**src/rtl/dwt_coef_packer_if.sv**
```systemverilog
`default_nettype none
// +--------------------------------------------------------------------+
// | dwt_coef_packer_if : DWT coefficient input / word stream output bus |
// | rev 1.0                                                            |
// +--------------------------------------------------------------------+
interface dwt_coef_packer_if #(
  parameter int pWIDTH = 16,
  parameter int pDEPTH = 8
);
  logic                      iclk_ena;
  logic                      iena;
  logic [2*pWIDTH-1:0]       idatH;
  logic [2*pWIDTH-1:0]       idatL;
  logic                      irdy;
  logic                      oval;
  logic [pWIDTH-1:0]         odat;
  logic                      osel;
  logic [$clog2(pDEPTH):0]   ofill;
  logic                      osat;
  logic                      oovf;

  modport master (
    output iclk_ena, iena, idatH, idatL, irdy,
    input  oval, odat, osel, ofill, osat, oovf
  );

  modport slave (
    input  iclk_ena, iena, idatH, idatL, irdy,
    output oval, odat, osel, ofill, osat, oovf
  );
endinterface
`default_nettype wire

```
**src/rtl/dwt_coef_packer.sv**
```systemverilog
`default_nettype none
// +--------------------------------------------------------------------+
// | dwt_coef_packer : requantize H/L pairs, buffer, stream L then H    |
// | rev 1.0                                                            |
// +--------------------------------------------------------------------+
module dwt_coef_packer #(
  parameter int pWIDTH = 16,
  parameter int pSHIFT = 15,
  parameter int pDEPTH = 8
) (
  input  logic             iclk,
  input  logic             irst_n,
  dwt_coef_packer_if.slave bus
);
  localparam int AW = $clog2(pDEPTH);
  localparam int TW = 2*pWIDTH + 1;
  localparam logic signed [TW-1:0] HALF = TW'(1) << (pSHIFT-1);
  localparam logic signed [TW-1:0] MAXV = TW'((1 << (pWIDTH-1)) - 1);
  localparam logic signed [TW-1:0] MINV = ~MAXV;
  localparam logic [AW:0]          FULL = (AW+1)'(pDEPTH);

  typedef enum logic [1:0] {IDLE, SEND_L, SEND_H} state_t;

  // Returns {saturated, value}; one extra bit of headroom keeps the rounding add from wrapping.
  function automatic logic [pWIDTH:0] requant(input logic [2*pWIDTH-1:0] x);
    logic signed [TW-1:0] t;
    t = $signed({x[2*pWIDTH-1], x}) + HALF;
    t = t >>> pSHIFT;
    if (t > MAXV)      return {1'b1, MAXV[pWIDTH-1:0]};
    else if (t < MINV) return {1'b1, MINV[pWIDTH-1:0]};
    else               return {1'b0, t[pWIDTH-1:0]};
  endfunction

  logic [pWIDTH:0]     rq_l, rq_h;
  logic                s1_vld;
  logic [pWIDTH-1:0]   s1_l, s1_h;
  logic [1:0]          s1_sat;
  logic [2*pWIDTH-1:0] mem [pDEPTH];
  logic [AW-1:0]       wr_ptr, rd_ptr;
  logic [AW:0]         fill;
  logic                full, push, pop, take;
  logic [2*pWIDTH-1:0] rd_word;
  state_t              state;
  logic                out_vld, out_sel, sat_pulse, ovf_flag;
  logic [pWIDTH-1:0]   out_dat, hold_h;

  assign rq_l = requant(bus.idatL);
  assign rq_h = requant(bus.idatH);
  assign take = bus.iclk_ena && bus.iena;

  always_ff @(posedge iclk or negedge irst_n) begin
    if (!irst_n) begin
      s1_vld <= 1'b0;
      s1_l   <= '0;
      s1_h   <= '0;
      s1_sat <= '0;
    end else begin
      s1_vld <= take;
      if (take) begin
        s1_l   <= rq_l[pWIDTH-1:0];
        s1_h   <= rq_h[pWIDTH-1:0];
        s1_sat <= {rq_h[pWIDTH], rq_l[pWIDTH]};
      end
    end
  end

  // Fullness is judged before any same-cycle pop, so a full FIFO always drops.
  assign full    = (fill == FULL);
  assign push    = s1_vld && !full;
  assign pop     = (fill != '0) && ((state == IDLE) || ((state == SEND_H) && bus.irdy));
  assign rd_word = mem[rd_ptr];

  always_ff @(posedge iclk) begin
    if (push) mem[wr_ptr] <= {s1_h, s1_l};
  end

  always_ff @(posedge iclk or negedge irst_n) begin
    if (!irst_n) begin
      wr_ptr    <= '0;
      rd_ptr    <= '0;
      fill      <= '0;
      sat_pulse <= 1'b0;
      ovf_flag  <= 1'b0;
    end else begin
      if (push) wr_ptr <= wr_ptr + AW'(1);
      if (pop)  rd_ptr <= rd_ptr + AW'(1);
      case ({push, pop})
        2'b10:   fill <= fill + (AW+1)'(1);
        2'b01:   fill <= fill - (AW+1)'(1);
        default: fill <= fill;
      endcase
      sat_pulse <= push && (|s1_sat);
      if (s1_vld && full) ovf_flag <= 1'b1;
    end
  end

  // H of the popped pair waits in hold_h while L is on the bus.
  always_ff @(posedge iclk or negedge irst_n) begin
    if (!irst_n) begin
      state   <= IDLE;
      out_vld <= 1'b0;
      out_dat <= '0;
      out_sel <= 1'b0;
      hold_h  <= '0;
    end else begin
      case (state)
        IDLE: begin
          if (pop) begin
            out_dat <= rd_word[pWIDTH-1:0];
            hold_h  <= rd_word[2*pWIDTH-1:pWIDTH];
            out_sel <= 1'b0;
            out_vld <= 1'b1;
            state   <= SEND_L;
          end
        end
        SEND_L: begin
          if (bus.irdy) begin
            out_dat <= hold_h;
            out_sel <= 1'b1;
            state   <= SEND_H;
          end
        end
        SEND_H: begin
          if (bus.irdy) begin
            if (pop) begin
              out_dat <= rd_word[pWIDTH-1:0];
              hold_h  <= rd_word[2*pWIDTH-1:pWIDTH];
              out_sel <= 1'b0;
              state   <= SEND_L;
            end else begin
              out_vld <= 1'b0;
              state   <= IDLE;
            end
          end
        end
        default: begin
          out_vld <= 1'b0;
          state   <= IDLE;
        end
      endcase
    end
  end

  assign bus.oval  = out_vld;
  assign bus.odat  = out_dat;
  assign bus.osel  = out_sel;
  assign bus.ofill = fill;
  assign bus.osat  = sat_pulse;
  assign bus.oovf  = ovf_flag;
endmodule
`default_nettype wire

```
**src/flat_wrapper.sv**
```systemverilog
// flat-port wrapper written by rule: the top's interface ports become plain ports
module dwt_coef_packer_flat 
#(
  parameter int pWIDTH = 16,
  parameter int pSHIFT = 15,
  parameter int pDEPTH = 8
)
  (iclk, irst_n, bus_iclk_ena, bus_iena, bus_idatH, bus_idatL, bus_irdy, bus_oval, bus_odat, bus_osel, bus_ofill, bus_osat, bus_oovf);
  dwt_coef_packer_if #(.pWIDTH(pWIDTH), .pDEPTH(pDEPTH)) bus_i ();
  input  logic iclk;
  input  logic irst_n;
  input wire logic [$bits(bus_i.iclk_ena)-1:0] bus_iclk_ena;
  input wire logic [$bits(bus_i.iena)-1:0] bus_iena;
  input wire logic [$bits(bus_i.idatH)-1:0] bus_idatH;
  input wire logic [$bits(bus_i.idatL)-1:0] bus_idatL;
  input wire logic [$bits(bus_i.irdy)-1:0] bus_irdy;
  output wire logic [$bits(bus_i.oval)-1:0] bus_oval;
  output wire logic [$bits(bus_i.odat)-1:0] bus_odat;
  output wire logic [$bits(bus_i.osel)-1:0] bus_osel;
  output wire logic [$bits(bus_i.ofill)-1:0] bus_ofill;
  output wire logic [$bits(bus_i.osat)-1:0] bus_osat;
  output wire logic [$bits(bus_i.oovf)-1:0] bus_oovf;
  assign bus_i.iclk_ena = bus_iclk_ena;
  assign bus_i.iena = bus_iena;
  assign bus_i.idatH = bus_idatH;
  assign bus_i.idatL = bus_idatL;
  assign bus_i.irdy = bus_irdy;
  assign bus_oval = bus_i.oval;
  assign bus_odat = bus_i.odat;
  assign bus_osel = bus_i.osel;
  assign bus_ofill = bus_i.ofill;
  assign bus_osat = bus_i.osat;
  assign bus_oovf = bus_i.oovf;
  dwt_coef_packer #(.pWIDTH(pWIDTH), .pSHIFT(pSHIFT), .pDEPTH(pDEPTH)) u_core (.iclk(iclk), .irst_n(irst_n), .bus(bus_i));
endmodule
```
**config.mk**
```make
export PLATFORM = asap7
export DESIGN_NAME = dwt_coef_packer_flat
export DESIGN_NICKNAME = d
export VERILOG_FILES = /design/src/rtl/dwt_coef_packer_if.sv /design/src/rtl/dwt_coef_packer.sv /design/src/flat_wrapper.sv
export SDC_FILE = /design/constraint.sdc
export NUM_CORES = 1
export LEC_CHECK = 0
export BUFFER_PORTS_ARGS = -buffer_cell BUFx4_ASAP7_75t_R
export CAP_MARGIN = 10
export CORE_MARGIN = 1
export CORE_UTILIZATION = 30
export CORNER = BC
export CTS_BUF_LIST = BUFx8_ASAP7_75t_R
export DETAILED_ROUTE_END_ITERATION = 8
export HOLD_SLACK_MARGIN = 8.0
export PLACE_DENSITY = 0.47
export SYNTH_ARGS = -nofsm -noshare
export SYNTH_HDL_FRONTEND = slang
export SYNTH_SLANG_ARGS = --single-unit
```
**constraint.sdc**
```tcl
# times in ps, capacitances in fF
create_clock -name iclk -period 500 [get_ports iclk]
set_clock_uncertainty 20 [all_clocks]
set_input_delay 50 -clock iclk [delete_from_list [all_inputs] [get_ports iclk]]
set_output_delay 50 -clock iclk [all_outputs]
set_load 5 [all_outputs]
```
**asap7_excerpts/config.mk**
```make
# From asap7/config.mk (excerpt)
# A value set with ?= is a default, which the design's own settings replace.
export DONT_USE_CELLS          = *x1p*_ASAP7* *xp*_ASAP7*
export DONT_USE_CELLS          += SDF* ICG*
export PLACE_DENSITY ?= 0.60
export MIN_ROUTING_LAYER       ?= M2
export MIN_CLK_ROUTING_LAYER   ?= M4
export MAX_ROUTING_LAYER       ?= M7
```
**asap7_excerpts/tech.lef**
```lef
# From asap7/lef/asap7_tech_1x_201209.lef (excerpt)
LAYER M1
  TYPE ROUTING ;
  DIRECTION VERTICAL ;
  PITCH 0.036 ;
  WIDTH 0.018 ;
END M1
LAYER M2
  TYPE ROUTING ;
  DIRECTION HORIZONTAL ;
  WIDTH 0.018 ;
  PITCH 0.045 0.036 ;
END M2
LAYER M3
  TYPE ROUTING ;
  DIRECTION VERTICAL ;
  PITCH 0.036 ;
  WIDTH 0.018 ;
END M3
LAYER M4
  TYPE ROUTING ;
  DIRECTION HORIZONTAL ;
  PITCH 0.048 ;
  WIDTH 0.024 ;
END M4
LAYER M5
  TYPE ROUTING ;
  DIRECTION VERTICAL ;
  PITCH 0.048 ;
  WIDTH 0.024 ;
END M5
LAYER M6
  TYPE ROUTING ;
  DIRECTION HORIZONTAL ;
  PITCH 0.064 ;
  WIDTH 0.032 ;
END M6
LAYER M7
  TYPE ROUTING ;
  DIRECTION VERTICAL ;
  PITCH 0.064 ;
  WIDTH 0.032 ;
  TYPE ROUTING ;
  DIRECTION VERTICAL ;
END M7
# From asap7/lef/asap7sc7p5t_28_R_1x_220121a.lef (excerpt)
SITE asap7sc7p5t
  CLASS CORE ;
  SIZE 0.054 BY 0.270 ;
END asap7sc7p5t
```
**asap7_excerpts/setRC.tcl**
```tcl
# From asap7/setRC.tcl (excerpt)
# kohm/um and fF/um, for estimates until the routed wires are extracted.
set_layer_rc -layer M2 -resistance 4.62311E-02 -capacitance 1.84542E-01
set_layer_rc -layer M3 -resistance 3.63251E-02 -capacitance 1.53955E-01
set_layer_rc -layer M4 -resistance 2.03083E-02 -capacitance 1.89434E-01
set_layer_rc -layer M5 -resistance 1.93005E-02 -capacitance 1.71593E-01
set_layer_rc -layer M6 -resistance 1.18619E-02 -capacitance 1.76146E-01
set_layer_rc -layer M7 -resistance 1.25311E-02 -capacitance 1.47030E-01
set_wire_rc -signal -resistance 3.23151E-02 -capacitance 1.73323E-01
set_wire_rc -clock -resistance 5.13971E-02 -capacitance 1.44549E-01
```
**asap7_excerpts/cells.lib**
```liberty
/* Parts of the Liberty data used for synthesis and timing (excerpt, values as in the source). It
   holds, for a selection of cell families, the type with the most instances after synthesis of the
   first run. It also covers part of the worst setup path after synthesis of the first run. Some of
   that path's arcs have their delay table, in full. Units and nominal conditions, the same in each
   file, are given once. Other cells, attributes and tables are omitted. */
/* asap7/lib/NLDM/asap7sc7p5t_INVBUF_RVT_FF_nldm_220122.lib.gz */
library (asap7sc7p5t_INVBUF_RVT_FF_nldm_211120) {
  delay_model : table_lookup;
  capacitive_load_unit (1,ff);
  leakage_power_unit : "1pW";
  time_unit : "1ps";
  voltage_unit : "1V";
  nom_temperature : 0;
  nom_voltage : 0.77;
  operating_conditions (PVT_0P77V_0C) {
    process : 1;
    temperature : 0;
    voltage : 0.77;
  }
  lu_table_template (delay_template_7x7_x1) {
    variable_1 : input_net_transition;
    variable_2 : total_output_net_capacitance;
  }
  cell (INVx1_ASAP7_75t_R) {
    area : 0.04374;
    leakage_power () {
      value : 32.6162;
    }
    pin (Y) {
      direction : output;
      function : "!A";
      max_capacitance : 46.08;
      timing () {
        related_pin : "A";
        timing_sense : negative_unate;
        timing_type : combinational;
        cell_rise (delay_template_7x7_x1) {
          index_1 ("5, 10, 20, 40, 80, 160, 320");
          index_2 ("0.72, 1.44, 2.88, 5.76, 11.52, 23.04, 46.08");
          values ( \
            "5.14806, 7.10554, 10.9386, 18.4988, 33.611, 63.8098, 124.057", \
            "6.61307, 8.77241, 12.5882, 20.1878, 35.2695, 65.3812, 125.717", \
            "8.68634, 11.5546, 16.0743, 23.6779, 38.7117, 68.7532, 129.057", \
            "11.5826, 15.3862, 21.4407, 30.6086, 45.8807, 76.0423, 136.01", \
            "15.5679, 20.7902, 28.861, 41.2033, 59.6935, 89.9615, 149.886", \
            "21.3729, 28.3053, 39.0587, 55.8996, 80.5968, 117.616, 178.899", \
            "30.1036, 39.2435, 53.6985, 75.924, 109.691, 159.007, 233.942" \
          );
        }
      }
    }
    pin (A) {
      direction : input;
      capacitance : 0.683716;
    }
  }
}
/* asap7/lib/NLDM/asap7sc7p5t_SIMPLE_RVT_FF_nldm_211120.lib.gz */
library (asap7sc7p5t_SIMPLE_RVT_FF_nldm_250407) {
  lu_table_template (delay_template_7x7) {
    variable_1 : input_net_transition;
    variable_2 : total_output_net_capacitance;
  }
  cell (NAND2x1_ASAP7_75t_R) {
    area : 0.08748;
    cell_leakage_power : 73.0228;
    leakage_power () {
      value : 73.0228;
    }
    pin (Y) {
      direction : output;
      function : "(!A) + (!B)";
      max_capacitance : 46.08;
    }
    pin (A) {
      direction : input;
      capacitance : 1.07898;
    }
    pin (B) {
      direction : input;
      capacitance : 1.08055;
    }
  }
  cell (XNOR2x2_ASAP7_75t_R) {
    area : 0.16038;
    pin (Y) {
      direction : output;
      function : "(A * B) + (!A * !B)";
      max_capacitance : 92.16;
      timing () {
        related_pin : "B";
        timing_sense : non_unate;
        timing_type : combinational;
        cell_rise (delay_template_7x7) {
          index_1 ("5, 10, 20, 40, 80, 160, 320");
          index_2 ("1.44, 2.88, 5.76, 11.52, 23.04, 46.08, 92.16");
          values ( \
            "20.2804, 22.5535, 26.6155, 34.3538, 49.5949, 79.9903, 140.713", \
            "21.748, 24.0141, 28.081, 35.8203, 51.0566, 81.4498, 142.173", \
            "24.3823, 26.647, 30.717, 38.4573, 53.7024, 84.1071, 144.818", \
            "27.984, 30.251, 34.3231, 42.0639, 57.2969, 87.6904, 148.423", \
            "33.1852, 35.4639, 39.5367, 47.2814, 62.5536, 92.9038, 153.617", \
            "40.6356, 42.9341, 47.0218, 54.7773, 70.0252, 100.459, 161.107", \
            "51.6216, 53.9281, 58.0407, 65.8239, 81.1063, 111.496, 172.279" \
          );
        }
      }
    }
    pin (A) {
      direction : input;
      capacitance : 1.08224;
    }
    pin (B) {
      direction : input;
      capacitance : 1.01434;
    }
  }
}
/* asap7/lib/NLDM/asap7sc7p5t_SEQ_RVT_FF_nldm_220123.lib */
library (asap7sc7p5t_SEQ_RVT_FF_nldm_220123) {
  lu_table_template (delay_template_7x7) {
    variable_1 : input_net_transition;
    variable_2 : total_output_net_capacitance;
  }
  cell (DFFASRHQNx1_ASAP7_75t_R) {
    area : 0.37908;
    pin (QN) {
      direction : output;
      function : "IQN";
      max_capacitance : 46.08;
      timing () {
        related_pin : "CLK";
        timing_sense : non_unate;
        timing_type : rising_edge;
        cell_fall (delay_template_7x7) {
          index_1 ("5, 10, 20, 40, 80, 160, 320");
          index_2 ("0.72, 1.44, 2.88, 5.76, 11.52, 23.04, 46.08");
          values ( \
            "36.5224, 40.4407, 46.7566, 56.3899, 71.9257, 99.6584, 153.253", \
            "38.0546, 41.9779, 48.2945, 57.9249, 73.4601, 101.169, 154.744", \
            "40.8568, 44.7739, 51.0991, 60.73, 76.2625, 103.966, 157.508", \
            "45.0069, 48.9207, 55.2367, 64.8754, 80.4174, 108.155, 161.747", \
            "50.5199, 54.4289, 60.7485, 70.3828, 85.9414, 113.695, 167.257", \
            "57.7569, 61.6462, 67.9493, 77.5765, 93.1119, 120.851, 174.49", \
            "66.8251, 70.6945, 76.9778, 86.5942, 102.135, 129.85, 183.41" \
          );
        }
      }
    }
    pin (CLK) {
      direction : input;
      capacitance : 0.503152;
    }
    pin (D) {
      direction : input;
      capacitance : 0.623429;
    }
    pin (RESETN) {
      direction : input;
      capacitance : 0.802909;
    }
    pin (SETN) {
      direction : input;
      capacitance : 1.16446;
    }
    ff (IQN,IQNN) {
      clear : "!SETN";
      clocked_on : "CLK";
      next_state : "!D";
      preset : "!RESETN";
    }
  }
  cell (DFFHQNx1_ASAP7_75t_R) {
    area : 0.2916;
    leakage_power () {
      value : 150.698;
    }
    pin (QN) {
      direction : output;
      function : "IQN";
      max_capacitance : 46.08;
    }
    pin (CLK) {
      direction : input;
      capacitance : 0.52201;
    }
    pin (D) {
      direction : input;
      capacitance : 0.62135;
    }
    ff (IQN,IQNN) {
      clocked_on : "CLK";
      next_state : "!D";
    }
  }
}
```
; Yosys cells after proc, flatten, opt, wreduce, memory -nomap -nowiden
; Memory sizes are Yosys's and may differ from the RTL's.
; Index checks and enable logic that the tools add are counted.
[totals]
ramBits = 256
n_memories = 1
wordCells = 80
in_bits = 69
out_inout_bits = 24
ff_bits = 83
[classes]
n_lt_le_gt_ge = 4
n_mux = 27
addsub = 6
n_bitwise = 1
reduce_logical = 18
eq_ne = 9
[memory_table]
columns = memory, depth, word_bits, read_ports, rd_clocked_by_memory_dff, wr, line
row1 = u_core.mem, 8, 32, 1, 0, 1, dwt_coef_packer.sv:38  ; logic [2*pWIDTH-1:0] mem [pDEPTH];
[op_table]
columns = op, n
row1 = $mux 16, 5
row2 = $mux 17, 4
row3 = $add 32x16->33 const B, 2
row4 = $pmux 16 s3, 1
row5 = $gt 18x16->1 const B, 2
row6 = $lt 18x16->1 const B, 2
row7 = $pmux 16 s2, 1
row8 = $mux 1, 9
row9 = $pmux 4 s2, 1
row10 = $add 3x1->3 const B, 2
row11 = $logic_and 1x1->1, 6
row12 = $mux 2, 3
row13 = $ne 2x2->1 const B, 3
row14 = $pmux 1 s3, 2
row15 = $pmux 2 s3, 1
row16 = $reduce_and 3->1, 2
row17 = $add 4x1->4 const B, 1
row18 = $eq 2x1->1 const B, 2
row19 = $eq 2x2->1 const B, 2
row20 = $eq 4x4->1 const B, 1
row21 = $reduce_and 4->1, 1
row22 = $reduce_bool 2->1, 2
row23 = $reduce_bool 4->1, 1
row24 = $sub 4x1->4 const B, 1
row25 = other kinds (8), 8

; Depth between registers and ports, before layout
; Gate-level depths: netlist of the first run.
[logic_depth]
ltp_word = 7
ltp_mapped = 9
mapped_depth_nobuf = 8

; Worst setup path after synthesis of the first run
; OpenSTA, ideal clock, no wires.
[synth_path]
path_kind = flip-flop to flip-flop
startpoint = register u_core.fill[0], in the netlist u_core.bus.ofill[0]
endpoint = register u_core.fill[2], in the netlist u_core.bus.ofill[2]
required_ps = 465.3
setup_ps = 14.7
n_path_buf = 0
arrival_ps = 211.0
stages_incl_launch_ff = 9
synth_period_minus_slack_ps = 245.7
slack_ps = 254.3
path_cell_list = DFFASRHQNx1 > AND4x1 > OR3x1 > OR2x2 > INVx1 > FAx1 > OR3x1 > OA21x2 > XNOR2x2
[synth_via]
elab_chain_cells = 5
elab_cells_between_ends = 11
cone_classes = add/sub (2) / eq/ne (3) / mux (1) / reduce/logical (5)
[synth_lines]
columns = element, line
row1 = start: declaration, dwt_coef_packer.sv:40  ; logic [AW:0] fill;
row2 = start signal: assignment, dwt_coef_packer.sv:88  ; 2'b10: fill <= fill + (AW+1)'(1);
row3 = start signal: assignment, dwt_coef_packer.sv:89  ; 2'b01: fill <= fill - (AW+1)'(1);
row4 = start signal: assignment, dwt_coef_packer.sv:90  ; default: fill <= fill;
row5 = $eq 4x4->1, dwt_coef_packer.sv:68  ; assign full = (fill == FULL);
row6 = $logic_not 1->1, dwt_coef_packer.sv:69  ; assign push = s1_vld && !full;
row7 = $logic_and 1x1->1, dwt_coef_packer.sv:69
row8 = $eq 2x1->1 or $eq 2x2->1 (tied branches), dwt_coef_packer.sv:87  ; case ({push, pop})
row9 = $pmux 4 s2 or $reduce_bool 2->1 (tied branches), -
; Parallel ways exist; a longest one is shown, timed or not.
; A chain may end at the register's enable or synchronous reset.

; Worst setup path after layout of the first run
[layout_path]
startpoint = register u_core.rd_ptr[0]
endpoint = register u_core.out_dat[13], in the netlist u_core.bus.odat[13]
[layout_via]
elab_chain_cells = 4
[layout_lines]
columns = element, line
row1 = start: declaration, dwt_coef_packer.sv:39  ; logic [AW-1:0] wr_ptr, rd_ptr;
row2 = start signal: assignment, dwt_coef_packer.sv:86  ; if (pop) rd_ptr <= rd_ptr + AW'(1);
row3 = $mem_v2 8x32 (*), -
row4 = $mux 16 (*), "dwt_coef_packer.sv:108, dwt_coef_packer.sv:125"
row5 = $mux 16, dwt_coef_packer.sv:124  ; if (bus.irdy) begin
row6 = $pmux 16 s3 (*), dwt_coef_packer.sv:106  ; case (state)
row7 = end signal: assignment, dwt_coef_packer.sv:109  ; out_dat <= rd_word[pWIDTH-1:0];
row8 = end signal: assignment, dwt_coef_packer.sv:118  ; out_dat <= hold_h;
row9 = end signal: assignment, dwt_coef_packer.sv:126  ; out_dat <= rd_word[pWIDTH-1:0];
row10 = end: declaration, dwt_coef_packer.sv:45  ; logic [pWIDTH-1:0] out_dat, hold_h;
; Every way passes the cells marked *; elsewhere a longest branch is shown, timed or not. The select of a mux whose other input is x is not followed.

; Use of the excerpt's cells after synthesis of the first run
[synth_cell_usage]
columns = cell_type, n, area_um2
row1 = NAND2x1, 299, 26.157
row2 = DFFHQNx1, 256, 74.650
row3 = INVx1, 195, 8.529
row4 = DFFASRHQNx1, 83, 31.464
row5 = XNOR2x2, 23, 3.689
row6 = types not in the excerpt (36), 935, 98.925
row7 = total, 1791, 243.413

; Cell delays on the worst setup path before layout of the first run
; OpenSTA, ideal clock, no wires.
[synth_path_start]
path_kind = flip-flop to flip-flop
launch_clk_at_ps = 0.0
[synth_path_arcs]
columns = cell_type, pins, edges, input_slew_ps, fanout, output_load_fF, arc_delay_ps, t_out_ps
row1 = DFFASRHQNx1, CLK->QN, rise->fall, 0.0, 5, 5.92, 55.3, 55.3
row2 = AND4x1, B->Y, fall->fall, 41.2, 3, 1.89, 22.4, 77.7
row3 = OR3x1, B->Y, fall->fall, 12.3, 3, 2.65, 26.9, 104.6
row4 = OR2x2, A->Y, fall->fall, 18.0, 5, 3.75, 23.3, 127.9
row5 = INVx1, A->Y, fall->rise, 13.7, 1, 1.65, 10.4, 138.3
row6 = FAx1, CI->CON, rise->fall, 13.4, 2, 1.34, 16.1, 154.4
row7 = OR3x1, A->Y, fall->fall, 30.7, 1, 0.63, 24.1, 178.5
row8 = OA21x2, B->Y, fall->fall, 8.6, 1, 0.92, 12.9, 191.4
row9 = XNOR2x2, B->Y, fall->rise, 6.9, 1, 0.62, 19.5, 211.0
[synth_path_end]
arrival_ps = 211.0
required_ps = 465.3
slack_ps = 254.3

==> impl_metrics.ini, run 1 <==
[status]
status = complete, no violations

[floorplan]
dieHeight_um = 30.48
core_area_sq_um = 806.8
initial_core_util = 0.3017
fp.dieW_um = 30.48
rows = 105
io_pins = 93
die_area_sq_um = 929.3

[drt]
wl_m3_um = 2669
routedLengthm2_um = 2603
routed-via-count = 15730
drtIter0Drc = 292
viasPerCell = 7.149
drtPass1Iterations = 4
drc = 0
m4_length_um = 297
routed_wl_um = 5668
antenna_left = 0
wl_per_cell_um = 2.576

[pwr]
max-vdd-ir-drop_uv = 4352
p_leak_nw = 152.4
power-per-cell-area_mw_per_mm2 = 20550
p_int_mw = 3.550
swShare = 0.3438
p_comb_frac = 0.431
p_switching_mw = 1.860
clkPwrFrac = 0.155
p_seq_frac = 0.415

[clock_network]
clock_path_buffers = 3
cts_made_buffers = 43
cts_root_buffer = BUFx8
tritoncts = built
clkSlewWorstSetupHoldPaths_ps = 11
cts-resized-gates = 0
cts_sinks = 339
htreeDepth = 2
insertion_delay_ps = 65

[global_route]
grt_max_degree = 103
overflow = 0
grt_pass1_wl_um = 8336
grt_pass1_vias = 13970
grt_use_total = 0.07282

[placement]
hpwlAfterDp_um = 3382
gp_congestion = 0.5347
io_buffers = 64

[critical_path]
startpoint_type = flip-flop
end_kind = flip-flop
crit_fanout = 27
cp.required_ps = 538
crit_top_cell = OA211x2
crit_slowest_cell = DFFASRHQNx1
worstPathArrival_ps = 378
cpPeakStageDelay_ps = 121
cp_cell_sequence = INVx1, OA211x2, OR3x1, OA211x2, OA22x2
path_buf_inv = 1
path_class = flip-flop to flip-flop
critPathTopFamily = flip-flops

[min_path]
min_path_type = input port to async pin

[layout]
fillers = 3890
drive_gt1_frac = 0.3557
syn_to_final_growth_pct = 8.176
n_antenna_cell = 0
fin_nets = 1976

[logic_synthesis]
syn_area_sq_um = 243.4
synth_cells = 1791
synth_warnings = 1
yosysUniqueCellTypes = 41
ys_seq_area_frac = 0.4359
syn_area_per_cell_sq_um = 0.1359
ys_seq_elements = 339

[sta]
worst_pin_slew_ps = 227.1
max_slew_margin = 0.2905
setup_tns_ps = 0
setup_violations = 0
period_share = 0.6802
max_freq_mhz = 2940
min_period_ps = 340.1
holdWs_ps = 6.987
finalHoldViolations = 0
grt_setup_unrepaired = no
maxSlewViolCount = 0

[flow_run]
drv_cap = 0
==> final timing paths <==
kind,depth (start not counted),endpoint,slack (ps),start
max reg2reg,5,u_core.bus.odat[13]$_DFFE_PN0P_,160,u_core.rd_ptr[0]$_DFFE_PN0P_
min in group iclk,4,u_core.s1_h[6]$_DFFE_PN0P_,14,bus_idatH[21]
max,5,u_core.bus.odat[13]$_DFFE_PN0P_,160,u_core.rd_ptr[0]$_DFFE_PN0P_
max in group asynchronous,2,u_core.s1_l[2]$_DFFE_PN0P_,400,irst_n
min reg2reg,1,u_core.mem[6][28]$_DFFE_PP_,17,u_core.mem[6][28]$_DFFE_PP_
min,2,u_core.s1_h[9]$_DFFE_PN0P_,7,irst_n
==> worst register-to-register path, stage delays in order (launching register included) <==
cell and delay, ps:
DFFASRHQNx1 121, INVx1 67, OA211x2 54, OR3x1 20, OA211x2 30, OA22x2 23
==> synth_stat cells <==
cell type	count	area share
OA22x2	16	0.0096
FAx1	1	0.00084
OR4x1	3	0.0013
XNOR2x2	23	0.015
AO21x2	1	0.00042
AND5x2	3	0.0036
TIEHIx1	1	0.00018
BUFx3	26	0.0093
BUFx2	96	0.029
DFFASRHQNx1	83	0.13
AO221x1	4	0.0024
AND5x1	2	0.00096
AOI22x1	1	0.00060
OR2x2	1	0.00036
AND2x4	2	0.0012
OR3x1	73	0.026
DFFHQNx1	256	0.31
AO32x1	1	0.00048
NAND3x2	1	0.0012
AOI211x1	1	0.00072
BUFx12f	2	0.0022
NOR2x2	1	0.00060
AO21x1	17	0.0061
OA21x2	172	0.072
BUFx4f	6	0.0029
OR3x4	1	0.00054
BUFx6f	28	0.017
NAND3x1	1	0.00066
AND3x1	31	0.011
OA211x2	134	0.064
AOI21x1	140	0.067
AND2x2	99	0.036
NAND2x1	299	0.11
XOR2x2	12	0.0079
NOR3x2	1	0.0012
AO221x2	17	0.011
AND4x2	3	0.0014
INVx1	195	0.035
NOR2x1	4	0.0014
OAI21x1	24	0.012
AND4x1	9	0.0038
==> what timing repair did <==
item | 4_1_cts | 5_1_grt
hold buffers | 54 | 0
endpoints found under the hold margin | 76 | 0
setup buffers | 0 | 0
==> per-stage QoR <==
stage | cell area, sq um | power (mW) | util | cells | setup WS [ps]
after floorplan | 247.0 | 4.287 | - | 1873 | 254.3
after global placement | 249.5 | 4.585 | 0.3093 | 2070 | 165.5
after detailed placement | 249.5 | 4.601 | 0.3093 | 2070 | 164.8
after CTS | 263.3 | 5.439 | 0.3264 | 2200 | 161.8
after global routing | 263.3 | 5.608 | 0.3264 | 2200 | 147.6
final | 263.3 | 5.410 | 0.3264 | 2200 | 159.9
==> sequential cells by signal (all words and copies together), names as in the netlist <==
name and flops:
u_core.s1_vld 1, u_core.rd_ptr 3, u_core.bus.ofill 4, u_core.bus.osel 1
u_core.mem 256, u_core.bus.odat 16, u_core.bus.oval 1, u_core.bus.oovf 1
u_core.hold_h 16, u_core.wr_ptr 3, u_core.bus.osat 1, u_core.s1_sat 2
u_core.state 2, u_core.s1_h 16, u_core.s1_l 16
==> routing by layer <==
layer,global-route usage,share of wire,vias up
M1,-,-,6068
M2,0.1860,0.46,9023
M3,0.1425,0.47,549
M4,0.01393,0.052,88
M5,0.01160,0.017,0
M6,0,0,0
M7,0,0,-
==> placed cells by master (no fill, tap or decap), types with 2 or more instances in the layout <==
| cell | netlist | routed |
|---|---|---|
| NAND2x1 | 299 | 299 |
| DFFHQNx1 | 256 | 256 |
| INVx1 | 195 | 218 |
| OA21x2 | 172 | 172 |
| AOI21x1 | 140 | 140 |
| OA211x2 | 134 | 134 |
| AND2x2 | 99 | 99 |
| DFFASRHQNx1 | 83 | 83 |
| TIEHIx1 | 1 | 83 |
| OR3x1 | 73 | 73 |
| BUFx4 | 0 | 64 |
| BUFx2 | 96 | 54 |
| BUFx8 | 0 | 49 |
| AND3x1 | 31 | 28 |
| OAI21x1 | 24 | 24 |
| XNOR2x2 | 23 | 23 |
| BUFx3 | 26 | 21 |
| AO21x1 | 17 | 17 |
| AO221x2 | 17 | 17 |
| OA22x2 | 16 | 16 |
| XOR2x2 | 12 | 12 |
| AND4x1 | 9 | 9 |
| BUFx6f | 28 | 7 |
| AO221x1 | 4 | 4 |
| NOR2x1 | 4 | 4 |
| AND3x2 | 0 | 3 |
| OR4x1 | 3 | 3 |
| AND4x2 | 3 | 3 |
| AND5x2 | 3 | 3 |
| INVx2 | 0 | 3 |
| AND5x1 | 2 | 2 |
| AND2x4 | 2 | 2 |
==> cell families (layout without fill, tap and decap cells) <==
| family | Yosys count | after routing | synth area share |
|---|---|---|---|
| compound gates | 528 | 528 | 0.2464 |
| simple gates | 534 | 534 | 0.1986 |
| xor+xnor | 35 | 35 | 0.02306 |
| other cells | 1 | 83 | 0.0001797 |
| buf+inv | 353 | 417 | 0.09494 |
| fa+ha+maj | 1 | 1 | 0.0008386 |
| flops | 339 | 339 | 0.4359 |
==> area by class of cell <==
cell class | instances | area, sq um | share of cell area
multi-input combinational | 1098 | 114.2 | 0.4337
sequential | 339 | 106.1 | 0.4030
timing repair buffer | 146 | 13.33 | 0.05061
clock buffer | 49 | 8.573 | 0.03256
inverter | 195 | 8.529 | 0.03239
tap | 263 | 7.669 | 0.02913
tie | 83 | 3.630 | 0.01379
clock inverter | 27 | 1.283 | 0.004873
==> power groups by stage <==
stage | registers (mW) | clock network [mW] | logic, mW
3_5_place_dp | 2.28 | 0 | 2.32
5_1_grt | 2.27 | 0.885 | 2.45
3_3_place_gp | 2.28 | 0 | 2.31
6_report | 2.24 | 0.838 | 2.33
2_1_floorplan | 2.17 | 0 | 2.12
4_1_cts | 2.25 | 0.851 | 2.34
Power figures use the tool's default switching activity.
==> run 2: changes to the inputs <==
--- a/config.mk
+++ b/config.mk
@@ -13,7 +13,7 @@
 export CTS_BUF_LIST = BUFx8_ASAP7_75t_R
 export DETAILED_ROUTE_END_ITERATION = 8
 export HOLD_SLACK_MARGIN = 8.0
-export PLACE_DENSITY = 0.47
+export PLACE_DENSITY = 0.49
 export SYNTH_ARGS = -nofsm -noshare
 export SYNTH_HDL_FRONTEND = slang
 export SYNTH_SLANG_ARGS = --single-unit
==> constraint.sdc (replaced) <==
# times in ps, capacitances in fF
create_clock -name iclk -period 280 [get_ports iclk]
set_clock_uncertainty 20 [all_clocks]
set_input_delay 28 -clock iclk [delete_from_list [all_inputs] [get_ports iclk]]
set_output_delay 28 -clock iclk [all_outputs]
set_load 5 [all_outputs]
==> impl_metrics.ini, run 2 (synthesis results as in run 1) <==
[global_route]
grt_use_total = 0.07254
grt_max_degree = 63
overflow = 0
grt_pass1_vias = 14670
grt_pass1_wl_um = 8397

[drt]
drtIter0Drc = 284
drc = 0
viasPerCell = 6.923
routed_wl_um = 5639
antenna_left = 0
drtPass1Iterations = 4
routed-via-count = 16070
wl_per_cell_um = 2.430

[sta]
max_freq_mhz = 3880
maxSlewViolCount = 0
setup_violations = 0
setup_tns_ps = 0
setup_ws_ps = 22.26
holdWs_ps = 13.80
min_period_ps = 257.7
grt_setup_unrepaired = no
worst_pin_slew_ps = 248.7
max_slew_margin = 0.2229
finalHoldViolations = 0
period_share = 0.9205

[placement]
placed_area_sq_um = 252.8
io_buffers = 64
place_ws_ps = 26.36
hpwlAfterDp_um = 3552
gp_congestion = 0.5269

[floorplan]
dieHeight_um = 30.48
fp.dieW_um = 30.48
io_pins = 93
initial_core_util = 0.3017
core_area_sq_um = 806.8
die_area_sq_um = 929.3
rows = 105

[layout]
layout_commonest_cell = NAND2x1
fillers = 3913
drive_gt1_frac = 0.3965
fin_nets = 2095
largest_register_ffs = 256
final_cell_mix = NAND2x1, DFFHQNx1, INVx1
n_antenna_cell = 0
syn_to_final_growth_pct = 12.82
final_cell_area_sq_um = 274.6
top_register = u_core.mem

[pwr]
p_leak_nw = 161.5
power-per-cell-area_mw_per_mm2 = 35850
max-vdd-ir-drop_uv = 7326

[clock_network]
clkSlewWorstSetupHoldPaths_ps = 13
cts_sinks = 339
clock_path_buffers = 3
htreeDepth = 2
cts_made_buffers = 41
tritoncts = built
insertion_delay_ps = 65
cts-resized-gates = 0
cts_root_buffer = BUFx8

[critical_path]
crit_slowest_cell = DFFASRHQNx1
cp_cell_sequence = NOR2x1, OR3x1, OR2x2, INVx1, FAx1, OR3x1, OA21x2, XNOR2x2
cp.required_ps = 310
worstPathArrival_ps = 288
path_class = flip-flop to flip-flop
end_kind = flip-flop
cpPeakStageDelay_ps = 55
crit_fanout = 6
startpoint_type = flip-flop
crit_top_cell = OR3x1

[flow_run]
drv_cap = 0

[min_path]
min_path_type = input port to flip-flop

[status]
status = complete, no violations
run 2: path summary, 6_finish.rpt:
check | startpoint | end | slack, ps | cells past startpoint
min in group asynchronous | irst_n | u_core.bus.odat[13]$_DFFE_PN0P_ | 15 | 6
max | u_core.state[1]$_DFFE_PN0P_ | u_core.bus.ofill[2]$_DFFE_PN0P_ | 22 | 8
max reg2reg | u_core.state[1]$_DFFE_PN0P_ | u_core.bus.ofill[2]$_DFFE_PN0P_ | 22 | 8
min reg2reg | u_core.mem[4][18]$_DFFE_PP_ | u_core.mem[4][18]$_DFFE_PP_ | 17 | 1
max in group asynchronous | irst_n | u_core.s1_h[5]$_DFFE_PN0P_ | 157 | 5
min | bus_iclk_ena | u_core.s1_vld$_DFF_PN0_ | 14 | 6
run 2: repair_timing:
| item | in CTS | in global routing |
|---|---|---|
| hold endpoints to repair | 110 | 0 |
| hold buffers | 152 | 0 |
| setup buffers | 0 | 0 |
run 2: layout make-up:
| cell class | instances | area (sq um) | area share |
|---|---|---|---|
| Tap cell | 263 | 7.669 | 0.02793 |
| Multi-Input combinational cell | 1098 | 114.2 | 0.4157 |
| Sequential cell | 339 | 106.1 | 0.3864 |
| Clock inverter | 20 | 0.9477 | 0.003451 |
| Clock buffer | 56 | 9.798 | 0.03568 |
| Inverter | 195 | 8.529 | 0.03106 |
| Tie cell | 83 | 3.630 | 0.01322 |
| Timing Repair Buffer | 267 | 23.77 | 0.08654 |
run 2: critical path: cells and delay by family, from the launching register on:
kind / cells / cell delay, ps
compound gates: 1 / 13
xor+xnor: 1 / 20
fa+ha+maj: 1 / 18
buf+inv: 1 / 12
flops: 1 / 55
simple gates: 4 / 105
run 2: per-layer routing:
layer  GRT usage  routed length (um)  vias up
M3        0.1467                2747      530
M6             0                   0        0
M7             0                   0        -
M1             -                   -     6308
M2        0.1773                2472     9149
M4       0.01596                 319       81
M5       0.01208                  99        0
run 2: metrics by stage:
step / instances / utilization / power (mW)
global route: 2321 / 0.3404 / 10.20
finish: 2321 / 0.3404 / 9.845
global placement: 2093 / 0.3133 / 8.225
CTS: 2321 / 0.3404 / 9.913
detailed placement: 2093 / 0.3133 / 8.263
floorplan: 1873 / - / 7.655
run 2: power breakdown:
group	internal, mW	total [mW]	switching (mW)
sequential	3.36	3.94	0.582
combinational	2.21	4.30	2.09
clock	0.915	1.60	0.687
total	6.48	9.85	3.36
==> run 3: changes to the inputs <==
--- a/config.mk
+++ b/config.mk
@@ -7,13 +7,15 @@
 export LEC_CHECK = 0
 export BUFFER_PORTS_ARGS = -buffer_cell BUFx4_ASAP7_75t_R
 export CAP_MARGIN = 10
+export CELL_PAD_IN_SITES_DETAIL_PLACEMENT = 1
+export CELL_PAD_IN_SITES_GLOBAL_PLACEMENT = 1
 export CORE_MARGIN = 1
 export CORE_UTILIZATION = 30
 export CORNER = BC
 export CTS_BUF_LIST = BUFx8_ASAP7_75t_R
 export DETAILED_ROUTE_END_ITERATION = 8
 export HOLD_SLACK_MARGIN = 8.0
-export PLACE_DENSITY = 0.49
+export PLACE_DENSITY = 0.57
 export SYNTH_ARGS = -nofsm -noshare
 export SYNTH_HDL_FRONTEND = slang
 export SYNTH_SLANG_ARGS = --single-unit
==> impl_metrics.ini, run 3 (synthesis results as in run 1) <==
[drt]
viasPerCell = 7.057
antenna_left = 0
routedLengthm2_um = 2615
routed_wl_um = 5780
m4_length_um = 281
wl_m3_um = 2780
wl_per_cell_um = 2.490
drtPass1Iterations = 4
highest_layer = M5
routed-via-count = 16380
drc = 0
drtIter0Drc = 367

[layout]
fin_nets = 2097
fin_cells = 2321
n_antenna_cell = 0
drive_gt1_frac = 0.3975
largest_register_ffs = 256
register_area_sq_um = 106.1
top_register = u_core.mem
fillers = 4551
layout_commonest_cell = NAND2x1
multi_input_area_sq_um = 114.2
final_cell_area_sq_um = 273.9
final_cell_mix = NAND2x1, DFFHQNx1, INVx1
syn_to_final_growth_pct = 12.54

[clock_network]
insertion_delay_ps = 65
cts_root_buffer = BUFx8
cts_made_buffers = 42
htreeDepth = 2
cts_sinks = 339
cts-resized-gates = 0
tritoncts = built
clkSlewWorstSetupHoldPaths_ps = 12
clock_path_buffers = 3

[flow_run]
drv_cap = 0

[pwr]
power.total_mw = 9.808
p_leak_nw = 160.8
p_seq_frac = 0.405
swShare = 0.3465
clkPwrFrac = 0.158
p_int_mw = 6.409
max-vdd-ir-drop_uv = 9141
p_switching_mw = 3.399
power-per-cell-area_mw_per_mm2 = 35810
p_comb_frac = 0.437

[critical_path]
cp_cell_sequence = AND4x1, OR3x1, OR2x2, INVx1, FAx1, OR3x1, OA21x2, XNOR2x2
path_class = flip-flop to flip-flop
end_kind = flip-flop
crit_top_cell = OR3x1
worstPathArrival_ps = 292
cpPeakStageDelay_ps = 60
cp.required_ps = 310
crit_fanout = 5
startpoint_type = flip-flop
rrSetupSlack_ps = 17
crit_slowest_cell = DFFASRHQNx1

[global_route]
overflow = 0
grt_pass1_vias = 15570
grt_max_degree = 57
grt_use_total = 0.07513
grt_pass1_wl_um = 8785

[sta]
period_share = 0.9385
max_slew_margin = 0.5531
setup_violations = 0
setup_tns_ps = 0
max_freq_mhz = 3806
maxSlewViolCount = 0
min_period_ps = 262.8
worst_pin_slew_ps = 143.0
finalHoldViolations = 0
setup_ws_ps = 17.23
grt_setup_unrepaired = no

[status]
status = complete, no violations

[floorplan]
dieHeight_um = 30.48
initial_core_util = 0.3017
rows = 105
core_area_sq_um = 806.8
die_area_sq_um = 929.3
io_pins = 93
fp.dieW_um = 30.48

[placement]
place_ws_ps = 22.64
gp_congestion = 0.5344
io_buffers = 64
hpwlAfterDp_um = 3765
placed_area_sq_um = 252.3
placed_cells = 2091

[min_path]
min_path_type = input port to flip-flop
==> run 3: changes by cell type in the layout (fill, tap and decap cells not counted), moves of 2 or more <==
cell	previous run	this run
INVx3	1	4
BUFx2	152	155
BUFx8	56	52
INVx4	0	2
==> run 3: through the flow <==
step,hold WS [ps],util
floorplan,-8.904,-
global placement,16.13,0.3127
detailed placement,16.52,0.3127
CTS,8.138,0.3395
global route,11.28,0.3395
finish,13.76,0.3395
==> run 3: power groups by stage <==
stage                     Combinational [mW]  Clock, mW  Sequential (mW)
after floorplan                         3.78          0             3.88
after global placement                  4.17          0             4.02
after detailed placement                4.23          0             4.04
after CTS                               4.31       1.58             3.98
after global routing                    4.51       1.64             4.03
final                                   4.29       1.55             3.97
==> run 3: final timing paths <==
kind	startpoint	to	depth (start not counted)
min reg2reg	u_core.mem[6][19]$_DFFE_PP_	u_core.mem[6][19]$_DFFE_PP_	1
min in group asynchronous	irst_n	u_core.s1_h[9]$_DFFE_PN0P_	6
max reg2reg	u_core.bus.ofill[0]$_DFFE_PN0P_	u_core.bus.ofill[2]$_DFFE_PN0P_	8
max in group asynchronous	irst_n	u_core.s1_l[5]$_DFFE_PN0P_	7
min	bus_iclk_ena	u_core.s1_vld$_DFF_PN0_	6
max	u_core.bus.ofill[0]$_DFFE_PN0P_	u_core.bus.ofill[2]$_DFFE_PN0P_	8
==> run 3: repair_timing <==
| action | CTS | global route |
|---|---|---|
| hold endpoints to repair | 126 | 0 |
| hold buffers | 155 | 0 |
| setup buffers | 0 | 0 |
==> run 3: routing by layer <==
metal,global-route usage,vias up
M4,0.01447,80
M2,0.1872,9472
M3,0.1508,517
M7,0,-
M1,-,6310
M6,0,0
M5,0.01217,0
==> run 3: layout make-up <==
cell class	count	share of cell area
well taps	263	0.02800
clock buffers	52	0.03321
flip-flops and latches	339	0.3874
repair buffers	268	0.08564
multi-input cells	1098	0.4169
clock inverters	23	0.004524
inverters	195	0.03114
tie cells	83	0.01325
==> run 3: critical path, delay by kind of cell (launching register included) <==
family	cells	cell delay [ps]
AO/OA/AOI/OAI	1	13
XOR/XNOR	1	20
adder cells (fa/ha/maj)	1	17
buffers and inverters	1	11
flip-flops	1	60
AND/OR/NAND/NOR	4	104
